This design was run with modified .lib files in place of the original ASAP7 PDK's. Gate delays, capacitances and power were changed (see the excerpt below), so these are not the results of the original ASAP7. The PDK's .lef, .gds and wire RC files are unchanged.

## src/rtl/excp_irq_agent_pkg.sv

```systemverilog
// Shared constants, state encoding and priority helper for the machine-level
// interrupt agent of the excp unit.
package excp_irq_agent_pkg;

  localparam logic [3:0] IRQ_CAUSE_MSI = 4'd3;
  localparam logic [3:0] IRQ_CAUSE_MTI = 4'd7;
  localparam logic [3:0] IRQ_CAUSE_MEI = 4'd11;

  localparam int MIE_MSIE_BIT = 3;
  localparam int MIE_MTIE_BIT = 7;
  localparam int MIE_MEIE_BIT = 11;

  typedef enum logic [1:0] {
    IDLE    = 2'd0,
    REQ     = 2'd1,
    TAKEN   = 2'd2,
    HANDLER = 2'd3
  } irq_state_e;

  // Fixed priority MEI > MSI > MTI; returns 0 when nothing is pending.
  function automatic logic [3:0] irq_prio_cause(input logic mei, input logic msi, input logic mti);
    logic [3:0] cause;
    if (mei) begin
      cause = IRQ_CAUSE_MEI;
    end else if (msi) begin
      cause = IRQ_CAUSE_MSI;
    end else if (mti) begin
      cause = IRQ_CAUSE_MTI;
    end else begin
      cause = 4'd0;
    end
    return cause;
  endfunction

endpackage

```

## src/rtl/excp_irq_sync.sv

```systemverilog
// Multi-flop level synchroniser with synchronous active-high reset.
module excp_irq_sync #(
  parameter int STAGES = 2
) (
  input  logic clk,
  input  logic rst,
  input  logic d,
  output logic q
);

  logic [STAGES-1:0] chain_r;

  // Shift the asynchronous level through the flop chain.
  always_ff @(posedge clk) begin
    if (rst) begin
      chain_r <= {STAGES{1'b0}};
    end else begin
      chain_r <= {chain_r[STAGES-2:0], d};
    end
  end

  assign q = chain_r[STAGES-1];

endmodule

```

## src/rtl/excp_irq_agent.sv

```systemverilog
// Machine-level interrupt agent: synchronises irq lines, applies enables and
// priority, and hands one trap at a time to the commit stage.
module excp_irq_agent
  import excp_irq_agent_pkg::*;
#(
  parameter int XLEN        = 32,
  parameter int SYNC_STAGES = 2
) (
  input  logic            clk,
  input  logic            rst,
  input  logic            tmr_irq_i,
  input  logic            ext_irq_i,
  input  logic            sw_irq_i,
  input  logic            csr_mstatus_mie_i,
  input  logic [XLEN-1:0] csr_mie_i,
  input  logic [XLEN-1:0] commit_pc_i,
  input  logic            irq_ack_i,
  input  logic            mret_i,
  output logic            irq_req_o,
  output logic [3:0]      irq_cause_o,
  output logic            csr_wr_o,
  output logic [XLEN-1:0] mcause_o,
  output logic [XLEN-1:0] mepc_o,
  output logic [XLEN-1:0] mip_o,
  output logic            in_handler_o
);

  // A single flop is not a synchroniser, so shallower settings are clamped.
  localparam int STAGES_C = (SYNC_STAGES < 2) ? 2 : SYNC_STAGES;

  logic            tmr_sync_s;
  logic            ext_sync_s;
  logic            sw_sync_r;
  logic [XLEN-1:0] mip_s;
  logic            pend_msi_s;
  logic            pend_mti_s;
  logic            pend_mei_s;
  logic            any_pend_s;
  logic            cause_pend_s;
  logic [3:0]      next_cause_s;
  logic            unused_mie_s;

  irq_state_e      state_r;
  logic            irq_req_r;
  logic [3:0]      irq_cause_r;
  logic            csr_wr_r;
  logic [XLEN-1:0] mcause_r;
  logic [XLEN-1:0] mepc_r;
  logic            in_handler_r;

  excp_irq_sync #(.STAGES(STAGES_C)) u_tmr_sync (
    .clk (clk),
    .rst (rst),
    .d   (tmr_irq_i),
    .q   (tmr_sync_s)
  );

  excp_irq_sync #(.STAGES(STAGES_C)) u_ext_sync (
    .clk (clk),
    .rst (rst),
    .d   (ext_irq_i),
    .q   (ext_sync_s)
  );

  // msip is already in the clk domain; one register stage aligns it with mip.
  always_ff @(posedge clk) begin
    if (rst) begin
      sw_sync_r <= 1'b0;
    end else begin
      sw_sync_r <= sw_irq_i;
    end
  end

  // Assemble mip from the synchronised levels; all other bits read zero.
  always_comb begin
    mip_s               = {XLEN{1'b0}};
    mip_s[MIE_MSIE_BIT] = sw_sync_r;
    mip_s[MIE_MTIE_BIT] = tmr_sync_s;
    mip_s[MIE_MEIE_BIT] = ext_sync_s;
  end

  assign unused_mie_s = ^{csr_mie_i[XLEN-1:12], csr_mie_i[10:8], csr_mie_i[6:4], csr_mie_i[2:0]};

  // Per-source pending, winning cause, and whether the latched cause is still live.
  always_comb begin
    pend_msi_s   = sw_sync_r  & csr_mie_i[MIE_MSIE_BIT] & csr_mstatus_mie_i;
    pend_mti_s   = tmr_sync_s & csr_mie_i[MIE_MTIE_BIT] & csr_mstatus_mie_i;
    pend_mei_s   = ext_sync_s & csr_mie_i[MIE_MEIE_BIT] & csr_mstatus_mie_i;
    any_pend_s   = pend_msi_s | pend_mti_s | pend_mei_s;
    next_cause_s = irq_prio_cause(pend_mei_s, pend_msi_s, pend_mti_s);
    case (irq_cause_r)
      IRQ_CAUSE_MSI: cause_pend_s = pend_msi_s;
      IRQ_CAUSE_MTI: cause_pend_s = pend_mti_s;
      IRQ_CAUSE_MEI: cause_pend_s = pend_mei_s;
      default:       cause_pend_s = 1'b0;
    endcase
  end

  // Trap handshake FSM; every output it drives is a register.
  always_ff @(posedge clk) begin
    if (rst) begin
      state_r      <= IDLE;
      irq_req_r    <= 1'b0;
      irq_cause_r  <= 4'd0;
      csr_wr_r     <= 1'b0;
      mcause_r     <= {XLEN{1'b0}};
      mepc_r       <= {XLEN{1'b0}};
      in_handler_r <= 1'b0;
    end else begin
      case (state_r)
        IDLE: begin
          csr_wr_r <= 1'b0;
          if (any_pend_s && !in_handler_r) begin
            state_r     <= REQ;
            irq_req_r   <= 1'b1;
            irq_cause_r <= next_cause_s;
            mcause_r    <= {1'b1, {(XLEN-5){1'b0}}, next_cause_s};
          end
        end
        REQ: begin
          // Ack beats a simultaneous withdrawal of the latched cause.
          if (irq_ack_i && irq_req_r) begin
            state_r      <= TAKEN;
            irq_req_r    <= 1'b0;
            csr_wr_r     <= 1'b1;
            mepc_r       <= commit_pc_i;
            in_handler_r <= 1'b1;
          end else if (!cause_pend_s) begin
            state_r   <= IDLE;
            irq_req_r <= 1'b0;
          end
        end
        TAKEN: begin
          state_r  <= HANDLER;
          csr_wr_r <= 1'b0;
        end
        HANDLER: begin
          if (mret_i) begin
            state_r      <= IDLE;
            in_handler_r <= 1'b0;
          end
        end
        default: begin
          state_r      <= IDLE;
          irq_req_r    <= 1'b0;
          csr_wr_r     <= 1'b0;
          in_handler_r <= 1'b0;
        end
      endcase
    end
  end

  assign mip_o        = mip_s;
  assign irq_req_o    = irq_req_r;
  assign irq_cause_o  = irq_cause_r;
  assign csr_wr_o     = csr_wr_r;
  assign mcause_o     = mcause_r;
  assign mepc_o       = mepc_r;
  assign in_handler_o = in_handler_r;

endmodule

```

## config.mk

```make
export PLATFORM = asap7
export DESIGN_NAME = excp_irq_agent
export DESIGN_NICKNAME = d
export VERILOG_FILES = /design/src/rtl/excp_irq_agent_pkg.sv /design/src/rtl/excp_irq_sync.sv /design/src/rtl/excp_irq_agent.sv
export SDC_FILE = /design/constraint.sdc
export NUM_CORES = 1
export LEC_CHECK = 0
export BUFFER_PORTS_ARGS = -buffer_cell BUFx4_ASAP7_75t_R
export CAP_MARGIN = 30
export CORE_MARGIN = 1
export CORE_UTILIZATION = 47
export CORNER = TC
export DETAILED_ROUTE_END_ITERATION = 10
export GPL_ROUTABILITY_DRIVEN = 0
export GPL_TIMING_DRIVEN = 0
export PLACE_DENSITY = 0.88
export SLEW_MARGIN = 20
export SYNTH_ARGS = -nofsm -noshare
export SYNTH_HDL_FRONTEND = slang
export SYNTH_SLANG_ARGS = --single-unit
export TC_NLDM_LIB_FILES = /design/modified/asap7sc7p5t_AO_RVT_TT_nldm_211120.lib /design/modified/asap7sc7p5t_INVBUF_RVT_TT_nldm_220122.lib /design/modified/asap7sc7p5t_OA_RVT_TT_nldm_211120.lib /design/modified/asap7sc7p5t_SIMPLE_RVT_TT_nldm_211120.lib /design/modified/asap7sc7p5t_SEQ_RVT_TT_nldm_220123.lib
```

## constraint.sdc

```tcl
# times in ps, capacitances in fF
create_clock -name clk -period 422 [get_ports clk]
set_input_delay 84.4 -clock clk [delete_from_list [all_inputs] [get_ports clk]]
set_output_delay 84.4 -clock clk [all_outputs]
set_load 1 [all_outputs]
```

## asap7_excerpts/config.mk

```make
# From asap7/config.mk (excerpt)
# The design's config.mk overrides what is set with ?=.
export DONT_USE_CELLS          = *x1p*_ASAP7* *xp*_ASAP7*
export DONT_USE_CELLS          += SDF* ICG*
export IO_PLACER_H             ?= M4
export IO_PLACER_V             ?= M5
export MIN_ROUTING_LAYER       ?= M2
export MIN_CLK_ROUTING_LAYER   ?= M4
export MAX_ROUTING_LAYER       ?= M7
```

## asap7_excerpts/tech.lef

```lef
# From asap7/lef/asap7_tech_1x_201209.lef (excerpt)
LAYER M1
  TYPE ROUTING ;
  DIRECTION VERTICAL ;
  PITCH 0.036 ;
  WIDTH 0.018 ;
END M1
LAYER M2
  TYPE ROUTING ;
  DIRECTION HORIZONTAL ;
  WIDTH 0.018 ;
  PITCH 0.045 0.036 ;
END M2
LAYER M3
  TYPE ROUTING ;
  DIRECTION VERTICAL ;
  PITCH 0.036 ;
  WIDTH 0.018 ;
END M3
LAYER M4
  TYPE ROUTING ;
  DIRECTION HORIZONTAL ;
  PITCH 0.048 ;
  WIDTH 0.024 ;
END M4
LAYER M5
  TYPE ROUTING ;
  DIRECTION VERTICAL ;
  PITCH 0.048 ;
  WIDTH 0.024 ;
END M5
LAYER M6
  TYPE ROUTING ;
  DIRECTION HORIZONTAL ;
  PITCH 0.064 ;
  WIDTH 0.032 ;
END M6
LAYER M7
  TYPE ROUTING ;
  DIRECTION VERTICAL ;
  PITCH 0.064 ;
  WIDTH 0.032 ;
  TYPE ROUTING ;
  DIRECTION VERTICAL ;
END M7
# From asap7/lef/asap7sc7p5t_28_R_1x_220121a.lef (excerpt)
SITE asap7sc7p5t
  CLASS CORE ;
  SIZE 0.054 BY 0.270 ;
END asap7sc7p5t
```

## asap7_excerpts/setRC.tcl

```tcl
# From asap7/setRC.tcl (excerpt)
# Resistance in kohm and capacitance in fF, per um of wire. Final timing uses extracted values instead.
set_layer_rc -layer M2 -resistance 4.62311E-02 -capacitance 1.84542E-01
set_layer_rc -layer M3 -resistance 3.63251E-02 -capacitance 1.53955E-01
set_layer_rc -layer M4 -resistance 2.03083E-02 -capacitance 1.89434E-01
set_layer_rc -layer M5 -resistance 1.93005E-02 -capacitance 1.71593E-01
set_layer_rc -layer M6 -resistance 1.18619E-02 -capacitance 1.76146E-01
set_layer_rc -layer M7 -resistance 1.25311E-02 -capacitance 1.47030E-01
set_wire_rc -signal -resistance 3.23151E-02 -capacitance 1.73323E-01
set_wire_rc -clock -resistance 5.13971E-02 -capacitance 1.44549E-01
```

## asap7_excerpts/modified/cells.lib

```liberty
/* modified .lib (not the original values) */
/* An excerpt, not the whole library; the values are the modified ones that the flow read. Cells:
   for some kinds of gate, the type with the most instances after synthesis. It also covers part of
   the worst setup path after layout. Delay tables are given for some arcs of that path, cut to the
   rows and columns near its slews and loads. The other tables are samples, cut to their first index
   points. Units and nominal conditions, the same in each file, are given once. Everything else is
   left out. */
/* /design/modified/asap7sc7p5t_AO_RVT_TT_nldm_211120.lib (modified) */
library (asap7sc7p5t_AO_RVT_TT_nldm_211120) {
  delay_model : table_lookup;
  capacitive_load_unit (1,ff);
  leakage_power_unit : "1pW";
  time_unit : "1ps";
  voltage_unit : "1V";
  input_threshold_pct_fall : 50;
  input_threshold_pct_rise : 50;
  nom_voltage : 0.7;
  output_threshold_pct_fall : 50;
  output_threshold_pct_rise : 50;
  slew_lower_threshold_pct_fall : 10;
  slew_lower_threshold_pct_rise : 10;
  slew_upper_threshold_pct_fall : 90;
  slew_upper_threshold_pct_rise : 90;
  lu_table_template (delay_template_7x7_x1) {
    variable_1 : input_net_transition;
    variable_2 : total_output_net_capacitance;
  }
  cell (AOI21x1_ASAP7_75t_R) {
    area : 0.11664;
    leakage_power () {
      value : 72.3666;
    }
    pin (Y) {
      direction : output;
      function : "(!A1 * !B) + (!A2 * !B)";
      timing () {
        related_pin : "A1";
        timing_sense : negative_unate;
        timing_type : combinational;
        cell_rise (delay_template_7x7_x1) {
          index_1 ("5, 10, 20");
          index_2 ("0.36, 0.72, 1.44");
          values ( \
            "10.6912, 12.6906, 16.5324", \
            "12.3231, 14.3035, 18.1683", \
            "14.758, 17.1421, 21.4369" \
          );
        }
      }
    }
    pin (A1) {
      direction : input;
      capacitance : 1.40178;
      rise_capacitance : 1.38453;
      fall_capacitance : 1.40178;
    }
    pin (A2) {
      direction : input;
      capacitance : 1.21374;
      rise_capacitance : 1.21374;
      fall_capacitance : 1.21271;
    }
    pin (B) {
      direction : input;
      capacitance : 1.42931;
      rise_capacitance : 1.42931;
      fall_capacitance : 1.42682;
    }
  }
}
/* /design/modified/asap7sc7p5t_INVBUF_RVT_TT_nldm_220122.lib (modified) */
library (asap7sc7p5t_INVBUF_RVT_TT_nldm_211120) {
  lu_table_template (delay_template_7x7_x1) {
    variable_1 : input_net_transition;
    variable_2 : total_output_net_capacitance;
  }
  power_lut_template (power_template_7x7_x1) {
    variable_1 : input_transition_time;
    variable_2 : total_output_net_capacitance;
  }
  cell (BUFx2_ASAP7_75t_R) {
    area : 0.0729;
    leakage_power () {
      value : 84.5841;
    }
    pin (Y) {
      direction : output;
      function : "A";
      timing () {
        related_pin : "A";
        timing_sense : positive_unate;
        timing_type : combinational;
        cell_fall (delay_template_7x7_x1) {
          index_1 ("10, 20, 40");
          index_2 ("1.44, 2.88");
          values ( \
            "18.7435, 21.599", \
            "22.1659, 24.9418", \
            "28.1523, 31.0821" \
          );
        }
      }
      internal_power () {
        related_pin : "A";
        rise_power (power_template_7x7_x1) {
          index_1 ("5, 10, 20");
          index_2 ("1.44, 2.88");
          values ( \
            "0.26069, 0.273156", \
            "0.255222, 0.266653", \
            "0.243842, 0.251139" \
          );
        }
      }
    }
    pin (A) {
      direction : input;
      capacitance : 0.491537;
      rise_capacitance : 0.491537;
      fall_capacitance : 0.491492;
    }
  }
  cell (BUFx4_ASAP7_75t_R) {
    area : 0.10206;
    pin (Y) {
      direction : output;
      function : "A";
      timing () {
        related_pin : "A";
        timing_sense : positive_unate;
        timing_type : combinational;
        cell_fall (delay_template_7x7_x1) {
          index_1 ("5, 10, 20");
          index_2 ("2.88, 5.76");
          values ( \
            "24.3979, 27.7891", \
            "25.9415, 29.3129", \
            "29.2694, 32.6525" \
          );
        }
      }
    }
    pin (A) {
      direction : input;
      capacitance : 0.495651;
      rise_capacitance : 0.495651;
      fall_capacitance : 0.495506;
    }
  }
  cell (INVx1_ASAP7_75t_R) {
    area : 0.04374;
    leakage_power () {
      value : 38.8807;
    }
    pin (Y) {
      direction : output;
      function : "!A";
      timing () {
        related_pin : "A";
        timing_sense : negative_unate;
        timing_type : combinational;
        cell_fall (delay_template_7x7_x1) {
          index_1 ("20, 40, 80");
          index_2 ("1.44, 2.88");
          values ( \
            "11.6356, 16.0095", \
            "15.5057, 21.3874", \
            "20.6346, 28.881" \
          );
        }
      }
    }
    pin (A) {
      direction : input;
      capacitance : 0.743914;
      rise_capacitance : 0.743914;
      fall_capacitance : 0.743576;
    }
  }
}
/* /design/modified/asap7sc7p5t_OA_RVT_TT_nldm_211120.lib (modified) */
library (asap7sc7p5t_OA_RVT_TT_nldm_211120) {
  lu_table_template (delay_template_7x7_x1) {
    variable_1 : input_net_transition;
    variable_2 : total_output_net_capacitance;
  }
  power_lut_template (power_template_7x7_x1) {
    variable_1 : input_transition_time;
    variable_2 : total_output_net_capacitance;
  }
  cell (OA211x2_ASAP7_75t_R) {
    area : 0.11664;
    leakage_power () {
      value : 85.5608;
    }
    pin (Y) {
      direction : output;
      function : "(A1 * B * C) + (A2 * B * C)";
      timing () {
        related_pin : "A1";
        timing_sense : positive_unate;
        timing_type : combinational;
        cell_rise (delay_template_7x7_x1) {
          index_1 ("5, 10");
          index_2 ("1.44, 2.88");
          values ( \
            "25.0072, 28.987", \
            "26.3466, 30.3314" \
          );
        }
      }
      internal_power () {
        related_pin : "C";
        when : "(!A1 * A2 * B)";
        rise_power (power_template_7x7_x1) {
          index_1 ("5, 10, 20");
          index_2 ("1.44, 2.88");
          values ( \
            "0.273676, 0.282666", \
            "0.27081, 0.280002", \
            "0.268769, 0.277255" \
          );
        }
      }
    }
    pin (A1) {
      direction : input;
      capacitance : 0.47833;
      rise_capacitance : 0.473461;
      fall_capacitance : 0.47833;
    }
    pin (A2) {
      direction : input;
      capacitance : 0.50657;
      rise_capacitance : 0.506318;
      fall_capacitance : 0.50657;
    }
    pin (B) {
      direction : input;
      capacitance : 0.385936;
      rise_capacitance : 0.385936;
      fall_capacitance : 0.379798;
    }
    pin (C) {
      direction : input;
      capacitance : 0.396365;
      rise_capacitance : 0.396365;
      fall_capacitance : 0.387939;
    }
  }
}
/* /design/modified/asap7sc7p5t_SIMPLE_RVT_TT_nldm_211120.lib (modified) */
library (asap7sc7p5t_SIMPLE_RVT_TT_nldm_211120) {
  lu_table_template (delay_template_7x7_x1) {
    variable_1 : input_net_transition;
    variable_2 : total_output_net_capacitance;
  }
  cell (AND2x2_ASAP7_75t_R) {
    area : 0.08748;
    leakage_power () {
      value : 113.837;
    }
    pin (Y) {
      direction : output;
      function : "(A * B)";
      timing () {
        related_pin : "A";
        timing_sense : positive_unate;
        timing_type : combinational;
        cell_rise (delay_template_7x7_x1) {
          index_1 ("5, 10, 20");
          index_2 ("1.44, 2.88");
          values ( \
            "28.6475, 33.9301", \
            "30.4333, 35.6999", \
            "33.8367, 39.0943" \
          );
        }
      }
    }
    pin (A) {
      direction : input;
      capacitance : 0.497826;
      rise_capacitance : 0.497826;
      fall_capacitance : 0.484206;
    }
    pin (B) {
      direction : input;
      capacitance : 0.542112;
      rise_capacitance : 0.541806;
      fall_capacitance : 0.542112;
    }
  }
  cell (NAND2x1_ASAP7_75t_R) {
    area : 0.08748;
    leakage_power () {
      value : 53.8289;
    }
    pin (Y) {
      direction : output;
      function : "(!A) + (!B)";
      timing () {
        related_pin : "A";
        timing_sense : negative_unate;
        timing_type : combinational;
        cell_rise (delay_template_7x7_x1) {
          index_1 ("5, 10, 20");
          index_2 ("0.72, 1.44, 2.88");
          values ( \
            "11.7261, 15.0757, 21.6088", \
            "13.6645, 17.124, 23.6353", \
            "17.7983, 21.1926, 27.7846" \
          );
        }
      }
    }
    pin (A) {
      direction : input;
      capacitance : 0.92087;
      rise_capacitance : 0.92087;
      fall_capacitance : 0.887193;
    }
    pin (B) {
      direction : input;
      capacitance : 0.921008;
      rise_capacitance : 0.919624;
      fall_capacitance : 0.921008;
    }
  }
  cell (NOR2x1_ASAP7_75t_R) {
    area : 0.08748;
    leakage_power () {
      value : 61.5471;
    }
    pin (Y) {
      direction : output;
      function : "(!A * !B)";
      timing () {
        related_pin : "A";
        timing_sense : negative_unate;
        timing_type : combinational;
        cell_rise (delay_template_7x7_x1) {
          index_1 ("5, 10, 20");
          index_2 ("0.72, 1.44, 2.88");
          values ( \
            "11.3003, 14.7164, 21.4461", \
            "13.1311, 16.5741, 23.3388", \
            "16.0377, 19.869, 26.6699" \
          );
        }
      }
    }
    pin (A) {
      direction : input;
      capacitance : 1.0314;
      rise_capacitance : 0.992655;
      fall_capacitance : 1.0314;
    }
    pin (B) {
      direction : input;
      capacitance : 1.0477;
      rise_capacitance : 1.0477;
      fall_capacitance : 1.04515;
    }
  }
  cell (OR4x1_ASAP7_75t_R) {
    area : 0.10206;
    leakage_power () {
      value : 67.5084;
    }
    pin (Y) {
      direction : output;
      function : "(A) + (B) + (C) + (D)";
      timing () {
        related_pin : "A";
        timing_sense : positive_unate;
        timing_type : combinational;
        cell_rise (delay_template_7x7_x1) {
          index_1 ("5, 10, 20");
          index_2 ("0.72, 1.44");
          values ( \
            "18.3552, 22.5246", \
            "20.6603, 24.8099", \
            "24.6246, 28.7766" \
          );
        }
      }
    }
    pin (A) {
      direction : input;
      capacitance : 0.757142;
      rise_capacitance : 0.757142;
      fall_capacitance : 0.752472;
    }
    pin (B) {
      direction : input;
      capacitance : 0.700856;
      rise_capacitance : 0.687164;
      fall_capacitance : 0.700856;
    }
    pin (C) {
      direction : input;
      capacitance : 0.695677;
      rise_capacitance : 0.682027;
      fall_capacitance : 0.695677;
    }
    pin (D) {
      direction : input;
      capacitance : 0.720385;
      rise_capacitance : 0.704586;
      fall_capacitance : 0.720385;
    }
  }
  cell (TIELOx1_ASAP7_75t_R) {
    area : 0.04374;
    leakage_power () {
      value : 1.32447;
    }
    pin (L) {
      direction : output;
      function : "0";
    }
  }
}
/* /design/modified/asap7sc7p5t_SEQ_RVT_TT_nldm_220123.lib (modified) */
library (asap7sc7p5t_SEQ_RVT_TT_nldm_220123) {
  lu_table_template (delay_template_7x7) {
    variable_1 : input_net_transition;
    variable_2 : total_output_net_capacitance;
  }
  power_lut_template (passive_power_template_7x1) {
    variable_1 : input_transition_time;
  }
  cell (DFFHQNx1_ASAP7_75t_R) {
    area : 0.2916;
    leakage_power () {
      value : 213.655;
    }
    pin (QN) {
      direction : output;
      function : "IQN";
      timing () {
        related_pin : "CLK";
        timing_sense : non_unate;
        timing_type : rising_edge;
        cell_rise (delay_template_7x7) {
          index_1 ("40, 80");
          index_2 ("2.88, 5.76");
          values ( \
            "69.3943, 82.5639", \
            "76.7529, 89.9268" \
          );
        }
      }
    }
    pin (CLK) {
      direction : input;
      capacitance : 0.602915;
      rise_capacitance : 0.602573;
      fall_capacitance : 0.602915;
      internal_power () {
        when : "(!D * !QN)";
        fall_power (passive_power_template_7x1) {
          index_1 ("5, 10");
          values ( \
            "0.545145, 0.541885" \
          );
        }
      }
    }
    pin (D) {
      direction : input;
      capacitance : 0.709704;
      rise_capacitance : 0.709704;
      fall_capacitance : 0.705747;
    }
    ff (IQN,IQNN) {
      clocked_on : "CLK";
      next_state : "!D";
    }
  }
}
```

Results with the modified .lib:
## Word level (Yosys, flattened, before mapping)

Cells that the tools add are included.
Widths: inputs -> output; s select.

- Multiplexer cells: 17
- Reductions and logical operators: 14
- Bitwise logic cells: 8
- Equal/unequal tests: 10

Operators by type and width:

| cell | number |
|---|---|
| $reduce_and 3->1 | 3 |
| $mux 2 | 4 |
| $pmux 2 s4 | 1 |
| $and 1x1->1 | 6 |
| $mux 3 | 2 |
| $ne 2x2->1 const B | 3 |
| $pmux 1 s2 | 3 |
| $reduce_and 2->1 | 3 |
| $reduce_bool 2->1 | 3 |
| $mux 1 | 5 |
| $eq 2x2->1 const B | 2 |
| $eq 4x2->1 const B | 1 |
| $eq 4x3->1 const B | 1 |
| $eq 4x4->1 const B | 1 |
| $mux 4 | 1 |
| $ne 3x3->1 const B | 1 |
| $pmux 1 s3 | 1 |
| $eq 2x1->1 const B | 1 |
| $logic_and 1x1->1 | 2 |
| $logic_not 2->1 | 1 |
| $or 1x1->1 | 2 |
| $reduce_or 2->1 | 1 |
| $logic_not 1->1 | 1 |

- Logic and storage cells: 59
- Output and inout port bits: 103
- Bits of input ports: 72
- Register bits after elaboration: 51

## Longest topological paths before layout

- Depth in word-level cells: 7
- Mapped depth: 6
- Gate-level depth less buffers: 5

## Hierarchy

A second synthesis with hierarchy kept.

- Cells, all modules: 276
- Area, all modules: 32.222 um^2

By module, submodules not included:

| module | seq. area each (um^2) | cells each | area an instance (um^2) | times used |
|---|---|---|---|---|
| excp_irq_agent | 12.247 | 264 | 30.385 | 1 |
| excp_irq_sync | 0.583 | 6 | 0.919 | 2 |

## Worst setup path after synthesis

OpenSTA, ideal clock, no wires.

- Kind: input port to flip-flop
- From: input irq_ack_i
- To: register mepc_r[27] (netlist: mepc_o[27])
- Buffers on the path: 1
- Setup time: 19.9 ps
- Data arrival time: 232.9 ps
- Cell stages on the path: 5
- Required time: 402.1 ps
- Slack: 169.1 ps
- Cells stage by stage: INVx1 > OR4x1 > BUFx2 > NAND2x1 > OA211x2

- Longest elaborated chain between the ends: 2

Ends and longest elaborated chain:

| item | RTL line | text |
|---|---|---|
| start, declared | excp_irq_agent.sv:17 | `input logic irq_ack_i,` |
| $logic_and 1x1->1 | excp_irq_agent.sv:122 | `if (irq_ack_i && irq_req_r) begin` |
| $reduce_and 2->1 (no line) | -- |  |
| end signal, assigned | excp_irq_agent.sv:107 | `mepc_r <= {XLEN{1'b0}};` |
| end signal, assigned | excp_irq_agent.sv:126 | `mepc_r <= commit_pc_i;` |
| end, declared | excp_irq_agent.sv:48 | `logic [XLEN-1:0] mepc_r;` |

Every way passes these cells.
A chain may end at the register's enable or synchronous reset.

## Cells and area after synthesis, for the excerpt's cell types

Instances and area:

| cell type | number | area (um^2) |
|---|---|---|
| BUFx2 | 71 | 5.176 |
| DFFHQNx1 | 46 | 13.414 |
| INVx1 | 46 | 2.012 |
| OA211x2 | 35 | 4.082 |
| NAND2x1 | 34 | 2.974 |
| AND2x2 | 6 | 0.525 |
| NOR2x1 | 6 | 0.525 |
| AOI21x1 | 3 | 0.350 |
| OR4x1 | 1 | 0.102 |
| TIELOx1 | 1 | 0.044 |
| types not in the excerpt (12) | 30 | 3.120 |
| total | 279 | 32.324 |

## Cell delays on the worst setup path of the routed design

With extracted wires. A load is pins plus wire; the timer also models wire resistance, so a delay can differ from the table's value at that load.

- Kind: flip-flop to output port
- Launch clock arrival: 53.3 ps

Arcs:

| cell type | pins | edge in and out | input wire delay (ps) | input transition (ps) | fanout | output load (fF) | cell delay (ps) | arrival at the output (ps) |
|---|---|---|---|---|---|---|---|---|
| DFFHQNx1 | CLK -> QN | rise -> rise | 0.0 | 43.7 | 5 | 4.39 | 76.6 | 129.9 |
| INVx1 | A -> Y | rise -> fall | 0.7 | 51.2 | 3 | 1.79 | 18.5 | 149.1 |
| BUFx2 | A -> Y | fall -> fall | 0.0 | 21.1 | 1 | 0.53 | 20.7 | 169.9 |
| BUFx4 | A -> Y | fall -> fall | 0.0 | 6.3 | 1 | 1.21 | 22.8 | 192.8 |

- Data arrival time: 192.9 ps
- Required time: 337.6 ps
- Slack: 144.7 ps

Results with the modified .lib:
==> results.yml <==
global_routing:
  grt_pass1_vias: 2417
  grt_max_degree: 14
  grt_usage_pct: 7.85
  grt_overflow: 0
  grt_first_pass_wirelength_mm: 1.08
power_and_ir_drop:
  p_sw_w: 0.0000641
  power.density_nw_per_um2: 5750
  switching_share_pct: 24.1
  leakage_nw: 35.2
  clkPwrFrac_pct: 33.9
  comb_power_share_pct: 19.0
  p_int_w: 0.000201
  seqPwrFrac_pct: 47.1
  vdd.ir_drop.worst_mv: 2.16
layout:
  antenna_cells: 0
  drive_gt1_share_pct: 52.1
  syn2layout_area_growth_pct: 43.0
  nNetsFinal: 501
  layout.cells.non_filler: 490
synthesis:
  synth-main-ff-cell: "DFFHQNx1"
  synthCells: 279
  synth_top_cell_by_area: "DFFHQNx1"
  netlist.area_leader.share_pct: 41.5
  ys_seq_area_share_pct: 41.5
  synth_area_um2: 32.3
  synthDistinctLibCells: 22
  async_reset_ff_share_pct: 0
  synth_most_common_cell: "BUFx2"
  yosys_warnings: 1
  synth_area_leaders: "DFFHQNx1 (41%), BUFx2 (16%), OA211x2 (13%), NAND2x1 (9.2%), INVx1 (6.2%)"
  synth_common_cells: "BUFx2 (71), DFFHQNx1 (46), INVx1 (46)"
  ys_seq_elements: 46
  synth.avg_cell_area_um2: 0.116
routing:
  drt_iter0_drc: 47
  vias: 2465
  wirelength_um: 665
  drc: 0
  ant_nets: 0
  viasPerCell: 5.03
  wire_per_inst_um: 1.36
  drt-pass1-iter-count: 3
floorplanning:
  rows: 30
  dieArea_um2: 106
  core_um2: 66.9
  die_w_um: 10.3
  initial_core_util_pct: 48.3
  die_y_um: 10.3
  io_pins: 175
placement:
  dp_cells: 482
  port_buffers: 88
  hpwl_um: 562
timing:
  grt_setup_unrepaired: "no"
  finalSetupViolCount: 0
  finClkSkew_ps: 5.06
  setup_tns_ps: 0
  worst_slew_pin_slew_ps: 51.2
  slew_headroom_pct: 84.0
  max_freq_ghz: 3.61
  hold_viol: 0
  fin_crit_ps: 277
  period_share_pct: 65.7
  whs_ps: 49.6
  finalMaxSlewViolations: 0
worst_setup_path:
  worst_path_dominant_cell_family: "flip-flops"
  startpoint_type: "flop"
  arrival_ps: 193
  end_kind: "output pin"
  slowest_stage: "DFFHQNx1"
  critPathKind: "reg -> out"
  path_buf_inv: 3
  crit_path_cell_trace: "INVx1, BUFx2, BUFx4"
  critPathRequiredTime_ps: 338
  slowest_delay_ps: 77
  cp_max_fo: 5
hold_path:
  hold_path_class: "in -> reg"
clocking:
  cts.repair.resized: 0
  cts.path.max_buffers: 2
  insertion_delay_ps: 54
  htreeDepth: 2
  clock-root-buffer: "BUFx2"
  post-cts-setup-buffers: 0
  cts_tree: "built"
  clock_sinks: 46
  numCtsBuffers: 5
  cts.clk_slew.worst_paths_ps: 44
  hold_buffers: 0
status:
  status: "finished clean"
job:
  maxCapViolCount: 0
registers in the layout (all words and copies together), names as in the netlist:
signal and count:
state_r 2, u_tmr_sync.chain_r 2, in_handler_o 1, mepc_o 32, irq_cause_o 2, mcause_o 2
sw_sync_r 1, u_ext_sync.chain_r 2, irq_req_o 1, csr_wr_o 1
through the flow:
| stage | util (%) | setup WS (ps) | area [um2] | power (W) |
|---|---|---|---|---|
| 2_1_floorplan | - | 169 | 34.7 | 0.000159 |
| 3_3_place_gp | 67.9 | 135 | 45.5 | 0.000180 |
| 3_5_place_dp | 67.9 | 133 | 45.5 | 0.000181 |
| 4_1_cts | 69.1 | 143 | 46.2 | 0.000266 |
| 5_1_grt | 69.1 | 135 | 46.2 | 0.000273 |
| 6_report | 69.1 | 145 | 46.2 | 0.000266 |
path summary, 6_finish.rpt:
| check | depth (start not counted) | slack, ps | from | endpoint |
|---|---|---|---|---|
| setup / recovery | 3 | 145 | irq_cause_o[2] | mcause_o[2] |
| hold / removal | 2 | 50 | rst | state_r[1] |
| setup reg to reg | 6 | 165 | state_r[1] | mepc_o[30] |
| hold reg to reg | 1 | 52 | u_ext_sync.chain_r[0] | u_ext_sync.chain_r[1] |
cell usage in the layout, fill, tap and decap left out, types with 4 or more instances in the layout:
master	n
AND2x2	6
BUFx2	76
TIELOx1	56
NAND2x1	34
INVx1	46
DFFHQNx1	46
OA21x2	8
BUFx4	88
OA211x2	35
BUFx3	4
AND3x1	5
NOR2x1	6
metal layers:
metal / track usage, % / vias to the layer above / wire length, um
M7: 0 / - / 0
M6: 0 / 0 / 0
M5: 4.28 / 0 / 56
M4: 5.13 / 80 / 89
M3: 13.9 / 196 / 278
M2: 15.7 / 1132 / 240
M1: - / 1057 / -
kinds of logic (layout without fill, tap and decap cells):
group           after synthesis  after routing  share of synthesized area, %
buf+inv                     125            221                          24.8
simple gates                 54             54                          14.8
compound gates               53             53                          18.8
flops                        46             46                          41.5
other cells                   1             56                         0.135
worst reg2reg max path: stages, from the launching register on:
cell,delay (ps)
DFFHQNx1,59
BUFx4f,23
INVx1,9
OR4x1,67
BUFx2,42
NAND2x1,19
OA211x2,28
layout make-up:
cell class | count | area [um2]
Buffer | 78 | 5.93
Clock buffer | 7 | 0.685
Clock inverter | 1 | 0.0729
Fill cell | 374 | 20.7
Inverter | 47 | 2.07
Multi-Input combinational cell | 107 | 10.9
Sequential cell | 46 | 13.4
Tap cell | 60 | 1.75
Tie cell | 56 | 2.45
Timing Repair Buffer | 88 | 8.98
power groups by stage:
stage	Clock, W	Sequential, W	Combinational, W
finish	0.0000899	0.000125	0.0000505
floorplan	0	0.000131	0.0000286
global route	0.0000952	0.000125	0.0000527
CTS	0.0000910	0.000125	0.0000500
global placement	0	0.000131	0.0000496
detailed placement	0	0.000131	0.0000499
No activity file was read; power rests on OpenSTA's default activity.
